## src/rtl/idma_desc64_ch_arbiter.sv

```systemverilog
// Round-robin arbiter that shares the descriptor submission port between
// channels. It also tracks descriptor ownership in order so that completions
// can be routed back to the channel that submitted them.
module idma_desc64_ch_arbiter #(
  parameter int unsigned NumChannels = 4,
  parameter int unsigned AddrWidth   = 64,
  parameter int unsigned MaxInflight = 8,
  localparam int unsigned ChW  = $clog2(NumChannels),
  localparam int unsigned CntW = $clog2(MaxInflight + 1),
  localparam int unsigned PtrW = $clog2(MaxInflight)
) (
  input  logic                             clk_i,
  input  logic                             rst_ni,
  input  logic [NumChannels*AddrWidth-1:0] ch_addr_i,
  input  logic [NumChannels-1:0]           ch_valid_i,
  output logic [NumChannels-1:0]           ch_ready_o,
  output logic [NumChannels-1:0]           ch_done_o,
  output logic [AddrWidth-1:0]             submit_addr_o,
  output logic                             submit_valid_o,
  input  logic                             submit_ready_i,
  input  logic                             done_i,
  output logic [CntW-1:0]                  inflight_o,
  output logic                             busy_o,
  output logic                             err_o
);

  logic [AddrWidth-1:0] addr_arr [NumChannels];

  logic [ChW-1:0]       rr_q;
  logic [AddrWidth-1:0] sub_addr_q;
  logic                 sub_valid_q;
  logic [CntW-1:0]      infl_q;
  logic [PtrW-1:0]      wptr_q, rptr_q;
  logic [ChW-1:0]       own_q [MaxInflight];
  logic [NumChannels-1:0] done_q;
  logic                 err_q;

  logic                 gnt_en, gnt_found, gnt, pop;
  logic [ChW-1:0]       gnt_idx;

  // Split the flat address bus into one entry per channel.
  for (genvar g = 0; g < NumChannels; g++) begin : g_addr
    assign addr_arr[g] = ch_addr_i[g*AddrWidth +: AddrWidth];
  end

  // A grant needs room in the output register and a free in-flight slot.
  // A completion in the same cycle does not free a slot until the next one.
  assign gnt_en = rst_ni && (!sub_valid_q || submit_ready_i) &&
                  (infl_q < CntW'(MaxInflight));

  // Search from rr_q upward, wrapping, for the first requesting channel.
  always_comb begin
    logic [ChW:0] sum;
    gnt_found = 1'b0;
    gnt_idx   = '0;
    sum       = '0;
    for (int i = 0; i < NumChannels; i++) begin
      sum = {1'b0, rr_q} + (ChW+1)'(i);
      if (sum >= (ChW+1)'(NumChannels)) sum = sum - (ChW+1)'(NumChannels);
      if (!gnt_found && ch_valid_i[sum[ChW-1:0]]) begin
        gnt_found = 1'b1;
        gnt_idx   = sum[ChW-1:0];
      end
    end
  end

  assign gnt        = gnt_en && gnt_found;
  assign ch_ready_o = gnt ? (NumChannels'(1) << gnt_idx) : '0;

  // Only completions with a recorded owner pop; the rest raise the error.
  assign pop = done_i && (infl_q != '0);

  // Round-robin pointer moves past the winner; holds when idle.
  always_ff @(posedge clk_i or negedge rst_ni) begin
    if (!rst_ni) begin
      rr_q <= '0;
    end else if (gnt) begin
      rr_q <= (gnt_idx == ChW'(NumChannels - 1)) ? '0 : gnt_idx + ChW'(1);
    end
  end

  // Output stage: load on grant, empty once the frontend takes the address.
  always_ff @(posedge clk_i or negedge rst_ni) begin
    if (!rst_ni) begin
      sub_valid_q <= 1'b0;
      sub_addr_q  <= '0;
    end else if (gnt) begin
      sub_valid_q <= 1'b1;
      sub_addr_q  <= addr_arr[gnt_idx];
    end else if (sub_valid_q && submit_ready_i) begin
      sub_valid_q <= 1'b0;
      sub_addr_q  <= '0;
    end
  end

  // Ownership FIFO storage; contents are don't-care until pushed.
  always_ff @(posedge clk_i) begin
    if (gnt) own_q[wptr_q] <= gnt_idx;
  end

  // FIFO pointers and in-flight count; depth is a power of two so pointers
  // wrap on their own.
  always_ff @(posedge clk_i or negedge rst_ni) begin
    if (!rst_ni) begin
      wptr_q <= '0;
      rptr_q <= '0;
      infl_q <= '0;
    end else begin
      if (gnt) wptr_q <= wptr_q + PtrW'(1);
      if (pop) rptr_q <= rptr_q + PtrW'(1);
      case ({gnt, pop})
        2'b10:   infl_q <= infl_q + CntW'(1);
        2'b01:   infl_q <= infl_q - CntW'(1);
        default: infl_q <= infl_q;
      endcase
    end
  end

  // Completion pulse to the head owner, and the sticky spurious-done flag.
  always_ff @(posedge clk_i or negedge rst_ni) begin
    if (!rst_ni) begin
      done_q <= '0;
      err_q  <= 1'b0;
    end else begin
      done_q <= pop ? (NumChannels'(1) << own_q[rptr_q]) : '0;
      if (done_i && (infl_q == '0)) err_q <= 1'b1;
    end
  end

  assign ch_done_o      = done_q;
  assign submit_addr_o  = sub_addr_q;
  assign submit_valid_o = sub_valid_q;
  assign inflight_o     = infl_q;
  assign busy_o         = (infl_q != '0);
  assign err_o          = err_q;

endmodule

```

## config.mk

```make
export PLATFORM = ihp-sg13g2
export DESIGN_NAME = idma_desc64_ch_arbiter
export DESIGN_NICKNAME = d
export VERILOG_FILES = /design/src/rtl/idma_desc64_ch_arbiter.sv
export SDC_FILE = /design/constraint.sdc
export NUM_CORES = 1
export LEC_CHECK = 0
export BUFFER_PORTS_ARGS = -buffer_cell sg13g2_buf_4
export CORE_ASPECT_RATIO = 0.5
export CORE_MARGIN = 30
export CORE_UTILIZATION = 40
export DETAILED_ROUTE_END_ITERATION = 12
export PLACE_DENSITY = 0.67
export SLEW_MARGIN = 15
export SYNTH_ARGS = -nofsm -noshare
export SYNTH_HDL_FRONTEND = slang
export SYNTH_SLANG_ARGS = --single-unit
```

## constraint.sdc

```tcl
create_clock -name clk_i -period 1.35 [get_ports clk_i]
set_input_delay 0.135 -clock clk_i [delete_from_list [all_inputs] [get_ports clk_i]]
set_output_delay 0.135 -clock clk_i [all_outputs]
set_load 0.005 [all_outputs]
```

## Word level (Yosys, flattened, before mapping)

Memory sizes are Yosys's and may differ from the RTL's.
Index checks and enable logic that the tools add are counted.
W data, S select, Z words.

| storage, ports and cells | value |
|---|---|
| memory bits (writable) | 16 |
| word-level logic and storage cells | 88 |
| memories kept | 1 |
| bits in registers | 82 |
| input port bits | 264 |
| output and inout bits | 79 |

| cells by class | value |
|---|---|
| equality and inequality tests | 3 |
| shift operators | 2 |
| reductions and logical operators | 18 |
| mux-type cells | 33 |
| $lt $le $gt $ge | 10 |
| $add $sub $neg | 12 |
| bitwise gates (word level) | 1 |

Memories:

| memory | words | width | rd ports | clocked after memory_dff | wr ports | RTL line | source |
|---|---|---|---|---|---|---|---|
| own_q | 8 | 2 | 1 | 0 | 1 | 34 | `logic [ChW-1:0] own_q [MaxInflight];` |

Operators by type and width:

| cell | number |
|---|---|
| $mux W64 | 4 |
| $bmux W64 S2 | 1 |
| $mux W2 | 9 |
| $ge A3 B3 Y1 const B | 4 |
| $lt A2 B3 Y1 const B | 4 |
| $mux W1 | 12 |
| $logic_and A1 B1 Y1 | 9 |
| $bmux W1 S2 | 4 |
| $mux W4 | 2 |
| $pmux W4 S2 | 1 |
| $shl A1 B2 Y4 const A | 2 |
| $sub A2 B1 Y2 const B | 4 |
| $add A2 B2 Y3 const B | 2 |
| $add A3 B1 Y3 const B | 2 |
| $add A4 B1 Y4 const B | 1 |
| $eq A2 B2 Y1 const B | 2 |
| $logic_not A1 Y1 | 4 |
| $logic_not A4 Y1 | 1 |
| $lt A4 B4 Y1 const B | 1 |
| $reduce_bool A2 Y1 | 2 |
| $reduce_bool A4 Y1 | 1 |
| $sub A4 B1 Y4 const B | 1 |
| $add A2 B1 Y3 const B | 1 |
| $ge A2 B3 Y1 const B | 1 |
| other kinds (4) | 4 |

## Depth between registers and ports, before layout

Gate-level depths: netlist of run 1.

| depth | value |
|---|---|
| word-level depth | 19 |
| gate-level depth with buffers | 9 |
| depth with buffers taken out | 6 |

## Worst setup path before layout of run 1

Ideal clock, no wire load.

| timing | value |
|---|---|
| path type | register -> register |
| start | reg rr_q[1] |
| end | reg sub_addr_q[15] (netlist: submit_addr_o[15]) |
| setup time | 0.122 ns |
| cell stages (with the launch flop) | 9 |
| path slack | 0.091 ns |
| arrival time | 1.137 ns |
| data required time | 1.228 ns |
| period minus slack after synthesis | 1.259 ns |
| path buffers | 3 |
| cells stage by stage | dfrbpq_1 > mux2_1 > a221oi_1 > buf_4 > buf_16 > buf_16 > mux2_1 > a22oi_1 > o21ai_1 |

| between the ends | value |
|---|---|
| word-level cells in the longest chain between the ends | 19 |
| elaborated cells on any way between the ends | 44 |
| those cells by class | 7 x add/sub; 4 x order compare; 24 x mux; 1 x bitwise; 8 x reduce/logical |

Ends and longest elaborated chain:

| what | RTL line | source |
|---|---|---|
| from (decl) | 29 | `logic [ChW-1:0] rr_q;` |
| from (signal assigned) | 78 | `rr_q <= (gnt_idx == ChW'(NumChannels - 1)) ? '0 : gnt_idx + ChW'(1);` |
| parallel branches: the longest is 19 deep, another holds $add A2 B1 Y3 | n/a |  |
| to (signal assigned) | 89 | `sub_addr_q <= addr_arr[gnt_idx];` |
| to (decl) | 30 | `logic [AddrWidth-1:0] sub_addr_q;` |

Parallel ways; which one is timed is not known. The select of a mux whose other input is x is not followed.
A chain may end at the register's enable or synchronous reset.

## Final worst setup path of run 1

| timing | value |
|---|---|
| start | reg rr_q[1] |
| end | out ch_ready_o[2] |

| between the ends | value |
|---|---|
| word-level cells in the longest chain between the ends | 16 |
| elaborated cells on any way between the ends | 40 |
| those cells by class | 7 x add/sub; 4 x order compare; 1 x shift; 21 x mux; 7 x reduce/logical |

Ends and longest elaborated chain:

| what | RTL line | source |
|---|---|---|
| parallel branches: the longest is 15 deep, another holds $add A2 B1 Y3 | n/a |  |
| $mux W4 (*) | 68 | `assign ch_ready_o = gnt ? (NumChannels'(1) << gnt_idx) : '0;` |
| to (decl) | 16 | `output logic [NumChannels-1:0] ch_ready_o,` |

Every way passes the cells marked *. The select of a mux whose other input is x is not followed.

==> results.md, run 1 <==
- Die Ht: 177 um
- First-pass GRT wire length: 53.9 mm
- Pins Over Slew Limit: 0
- Hold Violations, Final: 0
- Failing checks: fanout limit, setup timing
- CTS tree: built
- Clk Latency, worst-skew pair: 0.30 ns
- GRT overflow: 0
- PD cells: 818 nW/um^2
- Routed via count: 6,075
- Overall power: 0.0152 W
- Max Freq: 0.678 GHz
- Starting DRT DRC Count: 329
- CTS H-Tree Depth: 4
- Initial antenna violation count: 0
- Least-Margin Pin Slew: 0.269 ns
- Critical Path Sink Type: output port
- Synth cell count leaders: dfrbpq_1, mux2_1, o21ai_1, nor2b_1, a22oi_1
- Largest net degree at the start of global routing: 17
- Placer Congestion: 0.529
- Drt pass-1 iters: 4
- Vias in the first global route: 6,434
- Cell row count: 30
- Die Wd: 294 um
- Top_reg_cell synth: dfrbpq_1
- Final setup vio count: 68
- Final period util: 109%
- CP Launch Type: register
- Register area share after synthesis: 44.0%
- Total wire length: 38.5 mm
- Post-synth top area share: 44.0%
- Die area: 51,900 um^2
- Routed WL per cell: 36.4 um
- Clock tree buffer depth: 2
- Max-fanout violation count: 1
- Tap Count: 0
- Clk_skew: 0.00801 ns
- Post-Synthesis Cells: 579
- CP Data Arrival Time: 1.34 ns
- DR WL Metal4: 696 um
- CP Class: register to output port
- Period minus WS final: 1.47 ns
- Clk slew on worst S/H paths: 0.03 ns
- Synth area leader: dfrbpq_1
- Outcome: finished, violations left
- Gr usage total: 9.48%
- Top Metal Used: Metal4
- Metal3 WL post-DR: 11.0 mm
- Layout cell share with drive strength beyond 1: 48.2%
- NumNets Final: 1,309
- Routed Antenna Nets: 0
- Hold WC Path Type: input port to register
- IR drop worst, VDD: 8.78 mV
- Post-synthesis register bit count: 98
- Static leakage: 721 nW
- Final Cell Area: 18,600 um^2
- Syn Area/Cell: 18.9 um^2
- Most frequent cell after synthesis: dfrbpq_1
- Relative slew slack: 89.3%
- I/O Buffers: 342
- Worst path required time: 1.22 ns
- DPL Wire Length: 32.9 mm
- Wire length on Metal2: 26.9 mm
- CTS Sinks: 98
- Clock buffer count from CTS: 17
- Hold slack: 0.0328 ns
- Cell Area, Synth: 10,900 um^2
- Starting Density: 41.3%
- Yosys cell types: 33
- RSZ-0062 raised after global routing: yes
- Synth-to-Final Area Change: 70.4%
- Setup ws final: -0.124 ns
- Num ports: 343
- Placed Area: 16,400 um^2
- CORE AREA: 26,500 um^2
- Max-cap violations: 0
- N_diodes: 0
- Crit Path Max Fanout: 8
- Root buf cell: buf_8
- Synth Warn #: 1
- Top cells by area, synth: dfrbpq_1, mux2_1, a21oi_2, a22oi_1, o21ai_1
- Drt drc: 0
- Post-DR vias/cell: 5.75
metal layers:
metal / vias to the layer above / track usage (%)
Metal2: 2845 / 30.1
Metal5: - / 0
Metal4: 0 / 0
Metal1: 3128 / -
Metal3: 102 / 10.1
cells in the final DEF (no fill, tap or decap), types with 7 or more instances in the layout:
cell type,synthesis,layout
dfrbpq_1,98,96
buf_1,8,59
a22oi_1,64,64
nand2_1,14,12
buf_2,16,20
mux2_1,83,83
buf_4,16,345
o21ai_1,70,70
buf_8,4,35
buf_16,9,43
a21oi_1,19,18
nor2b_1,68,67
inv_1,8,22
xnor2_1,7,7
tiehi,1,16
a21oi_2,51,52
repair_timing:
action | 4_1_cts | 5_1_grt
pin swaps | 55 | 14
hold buffers | 0 | 0
setup buffers | 22 | 10
setup endpoints to repair | 50 | 68
resized for setup | 59 | 51
worst paths after layout:
check                          startpoint           endpoint  slack, ns  cells after the start
max                               rr_q[1]      ch_ready_o[2]      -0.12                      9
min                        ch_addr_i[243]  submit_addr_o[51]       0.03                      3
max reg2reg                       rr_q[1]  submit_addr_o[38]      -0.10                     10
min reg2reg                         err_o              err_o       0.29                      1
max in group asynchronous          rst_ni  submit_addr_o[47]       0.46                      4
min in group asynchronous          rst_ni  submit_addr_o[61]       0.20                      2
per-stage QoR:
step,setup WS [ns],TNS [ns],utilization (%),instances
finish,-0.124,-4.72,70.3,1057
CTS,-0.120,-4.75,68.3,1048
floorplan,0.0909,0,-,594
global route,-0.233,-12.70,70.3,1057
global placement,0.0112,0,62.1,996
detailed placement,-0.0199,-0.112,62.1,996
critical path, stage by stage (launching register included):
cell      delay [ns]
dfrbpq_2        0.20
buf_8           0.08
nand2_2         0.05
a221oi_1        0.25
nor2_2          0.14
nand2_2         0.06
buf_8           0.08
buf_16          0.07
nor2_2          0.04
buf_8           0.07
logic make-up (layout without fill, tap and decap cells):
| logic type | count (synthesis) | after routing | synth area share [%] |
|---|---|---|---|
| AO/OA/AOI/OAI | 208 | 208 | 21.1 |
| XOR/XNOR | 9 | 9 | 1.20 |
| AND/OR/NAND/NOR | 115 | 115 | 9.52 |
| buffers and inverters | 61 | 524 | 8.99 |
| other | 1 | 16 | 0.0665 |
| multiplexers | 87 | 87 | 15.2 |
| flip-flops | 98 | 98 | 44.0 |
layout make-up:
class	count	area [um^2]
Fill cell	1136	7850
Clock inverter	14	76.2
Inverter	8	43.5
Timing Repair Buffer	485	7640
Sequential cell	98	4800
Tie cell	16	116
Clock buffer	17	749
Multi-Input combinational cell	419	5170
power breakdown:
group / internal [W] / switching (W)
clock network: 0.00180 / 0.000919
logic: 0.00406 / 0.00243
registers: 0.00548 / 0.000510
sequential cells by signal (all words and copies together), names as in the netlist:
| name | flops |
|---|---|
| submit_addr_o | 64 |
| own_q | 16 |
| ch_done_o | 4 |
| inflight_o | 4 |
| rptr_q | 3 |
| wptr_q | 3 |
| rr_q | 2 |
| err_o | 1 |
| submit_valid_o | 1 |
Power figures use the tool's default switching activity.
==> run 2: changes to the inputs <==
--- a/config.mk
+++ b/config.mk
@@ -10,7 +10,7 @@
 export CORE_MARGIN = 30
 export CORE_UTILIZATION = 40
 export DETAILED_ROUTE_END_ITERATION = 12
-export PLACE_DENSITY = 0.67
+export PLACE_DENSITY_LB_ADDON = 0.1
 export SLEW_MARGIN = 15
 export SYNTH_ARGS = -nofsm -noshare
 export SYNTH_HDL_FRONTEND = slang
==> run 2 against run 1 <==
  * The run still ends with fanout limit, setup timing unresolved
  * Combinational power decreased by 3.5%
  * Critical path depth increased by 1
  * Register-to-register slack got worse by 0.04 ns
  * Setup slack got worse by 0.020 ns
  * Highest routed layer is now Metal5
==> results.md, run 2 (synthesis gave the netlist of run 1 again) <==
- Outcome: finished, violations left
- Failing checks: fanout limit, setup timing
- Vias in the first global route: 6,373 (-0.95%)
- Seq. cell area: 4800 um^2 (unchanged)
- Placed Area: 16,300 um^2 (-0.97%)
- Crit-path max cell delay: 0.19 ns (-0.06 ns)
- IR drop worst, VDD: 10.2 mV (+16%)
- CP bufs+invs: 5 (+1)
- Fin cells: 1,056 (-0.095%)
- Largest register FFs: 64 (unchanged)
- NumNets Final: 1,308 (-0.076%)
- Relative slew slack: 89.4% (+0.13 points)
- Clock tree buffer depth: 2 (unchanged)
- Post-DR vias/cell: 5.70 (-0.88%)
- Die Wd: 294 um (unchanged)
- CP top delay family: buffers and inverters
- Placer Congestion: 0.549 (+3.9%)
- Setup_tns: -3.62 ns (+1.10 ns)
- Initial antenna violation count: 0 (unchanged)
- CTS tree: built
- Area of the multi-input gates: 5170 um^2 (unchanged)
- N_diodes: 0 (unchanged)
- Crit-path cells: mux2_1, a221oi_1, buf_2, buf_2, buf_8, buf_16, buf_16, mux2_1, a22oi_1, o21ai_1
- Die Ht: 177 um (unchanged)
- Max-cap violations: 0 (unchanged)
- CP Data Arrival Time: 1.67 ns (+0.33 ns)
- GRT overflow: 0 (unchanged)
- Wire length on Metal2: 24.9 mm (-7.3%)
- Largest net degree at the start of global routing: 17 (unchanged)
- I/O Buffers: 342 (unchanged)
- Slowest cell on crit path: dfrbpq_2
- Max-fanout violation count: 1 (unchanged)
- CORE AREA: 26,500 um^2 (unchanged)
- Pins Over Slew Limit: 0 (unchanged)
- Commonest non-fill, non-tap cell in the layout: buf_4
- Routed via count: 6,016 (-0.97%)
- Num ports: 343 (unchanged)
- CTS H-Tree Depth: 4 (unchanged)
- Drt drc: 0 (unchanged)
- Root buf cell: buf_8
- Clock buffer count from CTS: 17 (unchanged)
- Total wire length: 37.7 mm (-2.2%)
- Starting DRT DRC Count: 330 (+0.30%)
- Most frequent cells in the layout: buf_4, dfrbpq_1, mux2_1
- Least-Margin Pin Slew: 0.266 ns (-0.00329 ns)
- Tap Count: 0 (unchanged)
- FF-to-FF path depth: 10 (unchanged)
- Final period util: 111% (+1.5 points)
- Critical Path Stages: 10 (+1)
- CTS Sinks: 98 (unchanged)
- Static leakage: 716 nW (-0.67%)
- FF-to-FF setup slack: -0.14 ns (-0.04 ns)
- PD cells: 819 nW/um^2 (+0.17%)
- Final setup vio count: 66 (-2.9%)
- Metal3 WL post-DR: 11.4 mm (+3.9%)
- CP Launch Type: register
- Clk slew on worst S/H paths: 0.03 ns (about the same)
- Synth-to-Final Area Change: 67.5%
- First-pass GRT wire length: 53.2 mm (-1.3%)
- Hold_buf cts: 0 (unchanged)
- Critical Path Source: rr_q[1]
- Place WS: -0.0903 ns (-0.0704 ns)
- Setup ws final: -0.145 ns (-0.0203 ns)
- Drt pass-1 iters: 5 (+1)
- Layout cell share with drive strength beyond 1: 48.0% (-0.24 points)
- Cell row count: 30 (unchanged)
- Die area: 51,900 um^2 (unchanged)
- DR WL Metal4: 1.34 mm (+93%)
- Routed WL per cell: 35.7 um (-2.1%)
- Worst flop-to-flop path endpoint: submit_addr_o[36]
- Clk Latency, worst-skew pair: 0.29 ns (about the same)
- Routed Antenna Nets: 0 (unchanged)
- Worst path required time: 1.52 ns (+0.30 ns)
- Final Cell Area: 18,300 um^2 (-1.7%)
- CP Class: register to register
- Gr usage total: 9.36% (-0.12 points)
- Hold WC Path Type: input port to register
- Starting Density: 41.3% (unchanged)
- Critical Path Sink Type: register
- Max Freq: 0.669 GHz (-1.4%)
- Cells after DPL: 989 (-0.70%)
- Filler Cell Count: 1,219 (+7.3%)
- DPL Wire Length: 32.0 mm (-2.9%)
- Crit Path Max Fanout: 8 (unchanged)
- CP Capture Point: submit_addr_o[36]
- Hold Violations, Final: 0 (unchanged)
- Clk_skew: 0.00514 ns (-0.00287 ns)
- RSZ-0062 raised after global routing: yes
- Period minus WS final: 1.49 ns (+0.0203 ns)
- Hold slack: 0.0321 ns (-0.000734 ns)
- FF-to-FF Start: rr_q[1]
[run 2: report_power, final]
part	total (W)	switching (W)	internal [W]
clock network	0.00272	0.000920	0.00180
registers	0.00599	0.000509	0.00548
logic	0.00626	0.00239	0.00387
total	0.0150	0.00382	0.0112
[run 2: area by class of cell]
cell class                 count  share of cell area [%]
tie                           16                   0.635
clock inverter                14                   0.417
inverter                       8                   0.238
multi-input combinational    419                    28.3
clock buffer                  17                    4.10
sequential                    98                    26.3
timing repair buffer         484                    40.1
[run 2: how the worst min path moves through the flow]
stage	start	to	slack, ns	depth (start not counted)
floorplan	rst_ni	ch_done_o[0]	0.23	0
global placement	err_o	err_o	0.28	1
detailed placement	err_o	err_o	0.28	1
CTS	ch_addr_i[216]	submit_addr_o[24]	0.009	3
global route	ch_addr_i[216]	submit_addr_o[24]	0.009	3
finish	ch_addr_i[216]	submit_addr_o[24]	0.03	3
[run 2: worst register-to-register path, stage by stage (launching register included)]
cell	delay, ns
dfrbpq_2	0.19
mux2_1	0.17
a221oi_1	0.19
buf_2	0.13
buf_2	0.08
buf_8	0.08
buf_16	0.09
buf_16	0.08
mux2_1	0.17
a22oi_1	0.12
o21ai_1	0.06
[run 2: stage by stage]
| stage | total power (W) | utilization [%] |
|---|---|---|
| 6_report | 0.0150 | 69.1 |
| 5_1_grt | 0.0157 | 69.1 |
| 3_3_place_gp | 0.0111 | 61.5 |
| 4_1_cts | 0.0146 | 67.4 |
| 3_5_place_dp | 0.0112 | 61.5 |
| 2_1_floorplan | 0.00901 | - |
[run 2: metal layers]
metal	up-vias	global-route usage [%]	share of wire, %
Metal5	-	0	0.085
Metal4	2	0.373	3.6
Metal3	143	10.6	30
Metal2	2746	28.5	66
Metal1	3125	-	-
[run 2: repair_timing]
item	in CTS	in global routing
gates resized for setup	66	38
setup endpoints to repair	66	69
setup buffers	26	13
pin swaps	35	26
==> run 3: changes to the inputs <==
--- a/config.mk
+++ b/config.mk
@@ -8,7 +8,7 @@
 export BUFFER_PORTS_ARGS = -buffer_cell sg13g2_buf_4
 export CORE_ASPECT_RATIO = 0.5
 export CORE_MARGIN = 30
-export CORE_UTILIZATION = 40
+export CORE_UTILIZATION = 48
 export DETAILED_ROUTE_END_ITERATION = 12
 export PLACE_DENSITY_LB_ADDON = 0.1
 export SLEW_MARGIN = 15
==> run 3 against run 2 <==
  * The flow still finishes with violations (fanout limit, setup timing)
  * Clock power about the same
  * Die area down 12%
  * Sequential share of layout area up 0.55 points
  * Core utilization up 10 points
  * Sequential power up 0.8%
  * Global-route usage up 1.1 points
  * Non-clock buffer count down 17
  * Worst hold slack worse by 0.0012 ns
  * Total power down 3.0%
  * Combinational power down 8.1%
  * Wire length up 0.43%
  * Via count up 2.2%
  * Critical endpoint is now ch_ready_o[1]
  * Highest routed layer is now Metal4
==> results.md, run 3 (synthesis gave the netlist of run 1 again) <==
- CP Launch Type: register
- Largest net degree at the start of global routing: 17 (unchanged)
- Hold slack: 0.0309 ns (-0.00121 ns)
- Starting Density: 48.5% (+7.2 points)
- Die area: 45,500 um^2 (-12%)
- Drt drc: 0 (unchanged)
- Initial antenna violation count: 0 (unchanged)
- Max Freq: 0.667 GHz (-0.28%)
- Static leakage: 498 nW (-30%)
- Hold Path Cell Cnt: 3 (unchanged)
- FF-to-FF Start: rr_q[1]
- IR drop worst, VDD: 32.0 mV (+210%)
- Tap Count: 0 (unchanged)
- GRT overflow: 0 (unchanged)
- Hold Path End: submit_addr_o[23]
- Routed via count: 6,151 (+2.2%)
- Clock buffer count from CTS: 17 (unchanged)
- I/O Buffers: 342 (unchanged)
- Setup_tns: -2.91 ns (+0.710 ns)
- Pins Over Slew Limit: 0 (unchanged)
- RSZ-0062 raised after global routing: yes
- CP Class: register to output port
- Failing checks: fanout limit, setup timing
- Die Wd: 273 um (-6.9%)
- Routed Antenna Nets: 0 (unchanged)
- Hold_buf cts: 0 (unchanged)
- Crit Path Max Fanout: 3 (-5)
- FF-to-FF path depth: 11 (+1)
- Synth-to-Final Area Change: 64.0%
- Vias in the first global route: 6,242 (-2.1%)
- PD cells: 811 nW/um^2 (-0.91%)
- Outcome: finished, violations left
- Placer Congestion: 0.570 (+3.8%)
- Root buf cell: buf_8
- Worst flop-to-flop path endpoint: submit_addr_o[40]
- Clk_skew: 0.00815 ns (+0.00300 ns)
- Setup ws final: -0.149 ns (-0.00416 ns)
- Clk slew on worst S/H paths: 0.03 ns (about the same)
- Relative slew slack: 88.8% (-0.57 points)
- Worst path required time: 1.22 ns (-0.30 ns)
- HP Start: ch_addr_i[215]
- Period minus WS final: 1.50 ns (+0.00416 ns)
- Clock tree buffer depth: 2 (unchanged)
- Die Ht: 167 um (-5.8%)
- DPL Wire Length: 31.6 mm (-1.1%)
- Starting DRT DRC Count: 386 (+17%)
- Most frequent cells in the layout: buf_4, dfrbpq_1, mux2_1
- Clk Latency, worst-skew pair: 0.30 ns (about the same)
- Place WS: -0.131 ns (-0.0403 ns)
- CTS Sinks: 98 (unchanged)
- CTS H-Tree Depth: 4 (unchanged)
- Cell row count: 28 (-6.7%)
- Filler Cell Count: 857 (-30%)
- Core Util, Final: 79.5% (+10 points)
- NumNets Final: 1,291 (-1.3%)
- Least-Margin Pin Slew: 0.280 ns (+0.0142 ns)
- First-pass GRT wire length: 52.4 mm (-1.6%)
- Critical Path Sink Type: output port
- Total wire length: 37.8 mm (+0.43%)
- Hold WC Path Type: input port to register
- CP Data Arrival Time: 1.36 ns (-0.31 ns)
- N_diodes: 0 (unchanged)
- Gr usage total: 10.5% (+1.1 points)
- Post-DR vias/cell: 5.92 (+3.9%)
- Hold Violations, Final: 0 (unchanged)
- FF-to-FF setup slack: -0.08 ns (+0.06 ns)
- CTS tree: built
- Final setup vio count: 67 (+1.5%)
- Drt pass-1 iters: 4 (-1)
- Commonest non-fill, non-tap cell in the layout: buf_4
- Max-fanout violation count: 1 (unchanged)
- Routed WL per cell: 36.4 um (+2.1%)
- Largest register FFs: 64 (unchanged)
- Final period util: 111% (+0.31 points)
- Layout cell share with drive strength beyond 1: 48.3% (+0.30 points)
- Max-cap violations: 0 (unchanged)
- CORE AREA: 22,500 um^2 (-15%)
- Num ports: 343 (unchanged)
-- run 3: cell types whose count changed in the layout (fill, tap and decap cells not counted), sizes merged --
| cell | before | now |
|---|---|---|
| buf | 501 | 484 |
-- run 3: final cells by class --
| type | count | area, um^2 | share of cell area [%] |
|---|---|---|---|
| Multi-Input combinational cell | 419 | 5190 | 29.0 |
| Clock inverter | 14 | 76.2 | 0.426 |
| Tie cell | 16 | 116 | 0.649 |
| Clock buffer | 17 | 749 | 4.19 |
| Sequential cell | 98 | 4800 | 26.8 |
| Timing Repair Buffer | 467 | 6930 | 38.7 |
| Inverter | 8 | 43.5 | 0.243 |
-- run 3: repair_timing --
action	4_1_cts	5_1_grt
endpoints found under the setup margin	71	79
cloned	0	0
gates resized for setup	39	58
setup buffers	16	10
pin swaps	12	13
-- run 3: how the worst max path moves through the flow --
stage	from	endpoint	slack, ns
floorplan	rr_q[1]	submit_addr_o[15]	0.09
global placement	rr_q[1]	submit_addr_o[59]	-0.08
detailed placement	rr_q[1]	submit_addr_o[50]	-0.13
CTS	rr_q[1]	ch_ready_o[1]	-0.19
global route	rr_q[1]	ch_ready_o[1]	-0.24
finish	rr_q[1]	ch_ready_o[1]	-0.15
-- run 3: report_power, final --
part | switching (W) | total (W) | internal (W)
sequential | 0.000559 | 0.00604 | 0.00548
combinational | 0.00235 | 0.00575 | 0.00340
clock | 0.000933 | 0.00274 | 0.00180
total | 0.00384 | 0.0145 | 0.0107
-- run 3: per-stage QoR --
step / instance area, um^2 / cells / power (W)
2_1_floorplan: 11000 / 594 / 0.00901
3_3_place_gp: 16100 / 985 / 0.0109
3_5_place_dp: 16100 / 985 / 0.0111
4_1_cts: 17300 / 1031 / 0.0141
5_1_grt: 17900 / 1039 / 0.0151
6_report: 17900 / 1039 / 0.0145
-- run 3: worst max-delay path, cell delays in order (launching register included) --
cell      delay (ns)
dfrbpq_2        0.20
mux2_1          0.16
a221oi_1        0.13
buf_2           0.13
buf_8           0.08
buf_16          0.07
nand2_2         0.05
buf_2           0.09
nor2_2          0.07
buf_8           0.08
-- run 3: per-layer routing --
metal | vias to the layer above | global-route usage, % | routed length [um]
Metal3 | 153 | 12.1 | 12000
Metal4 | 0 | 0.244 | 917
Metal1 | 3085 | - | -
Metal2 | 2913 | 31.5 | 25000
Metal5 | - | 0 | 0
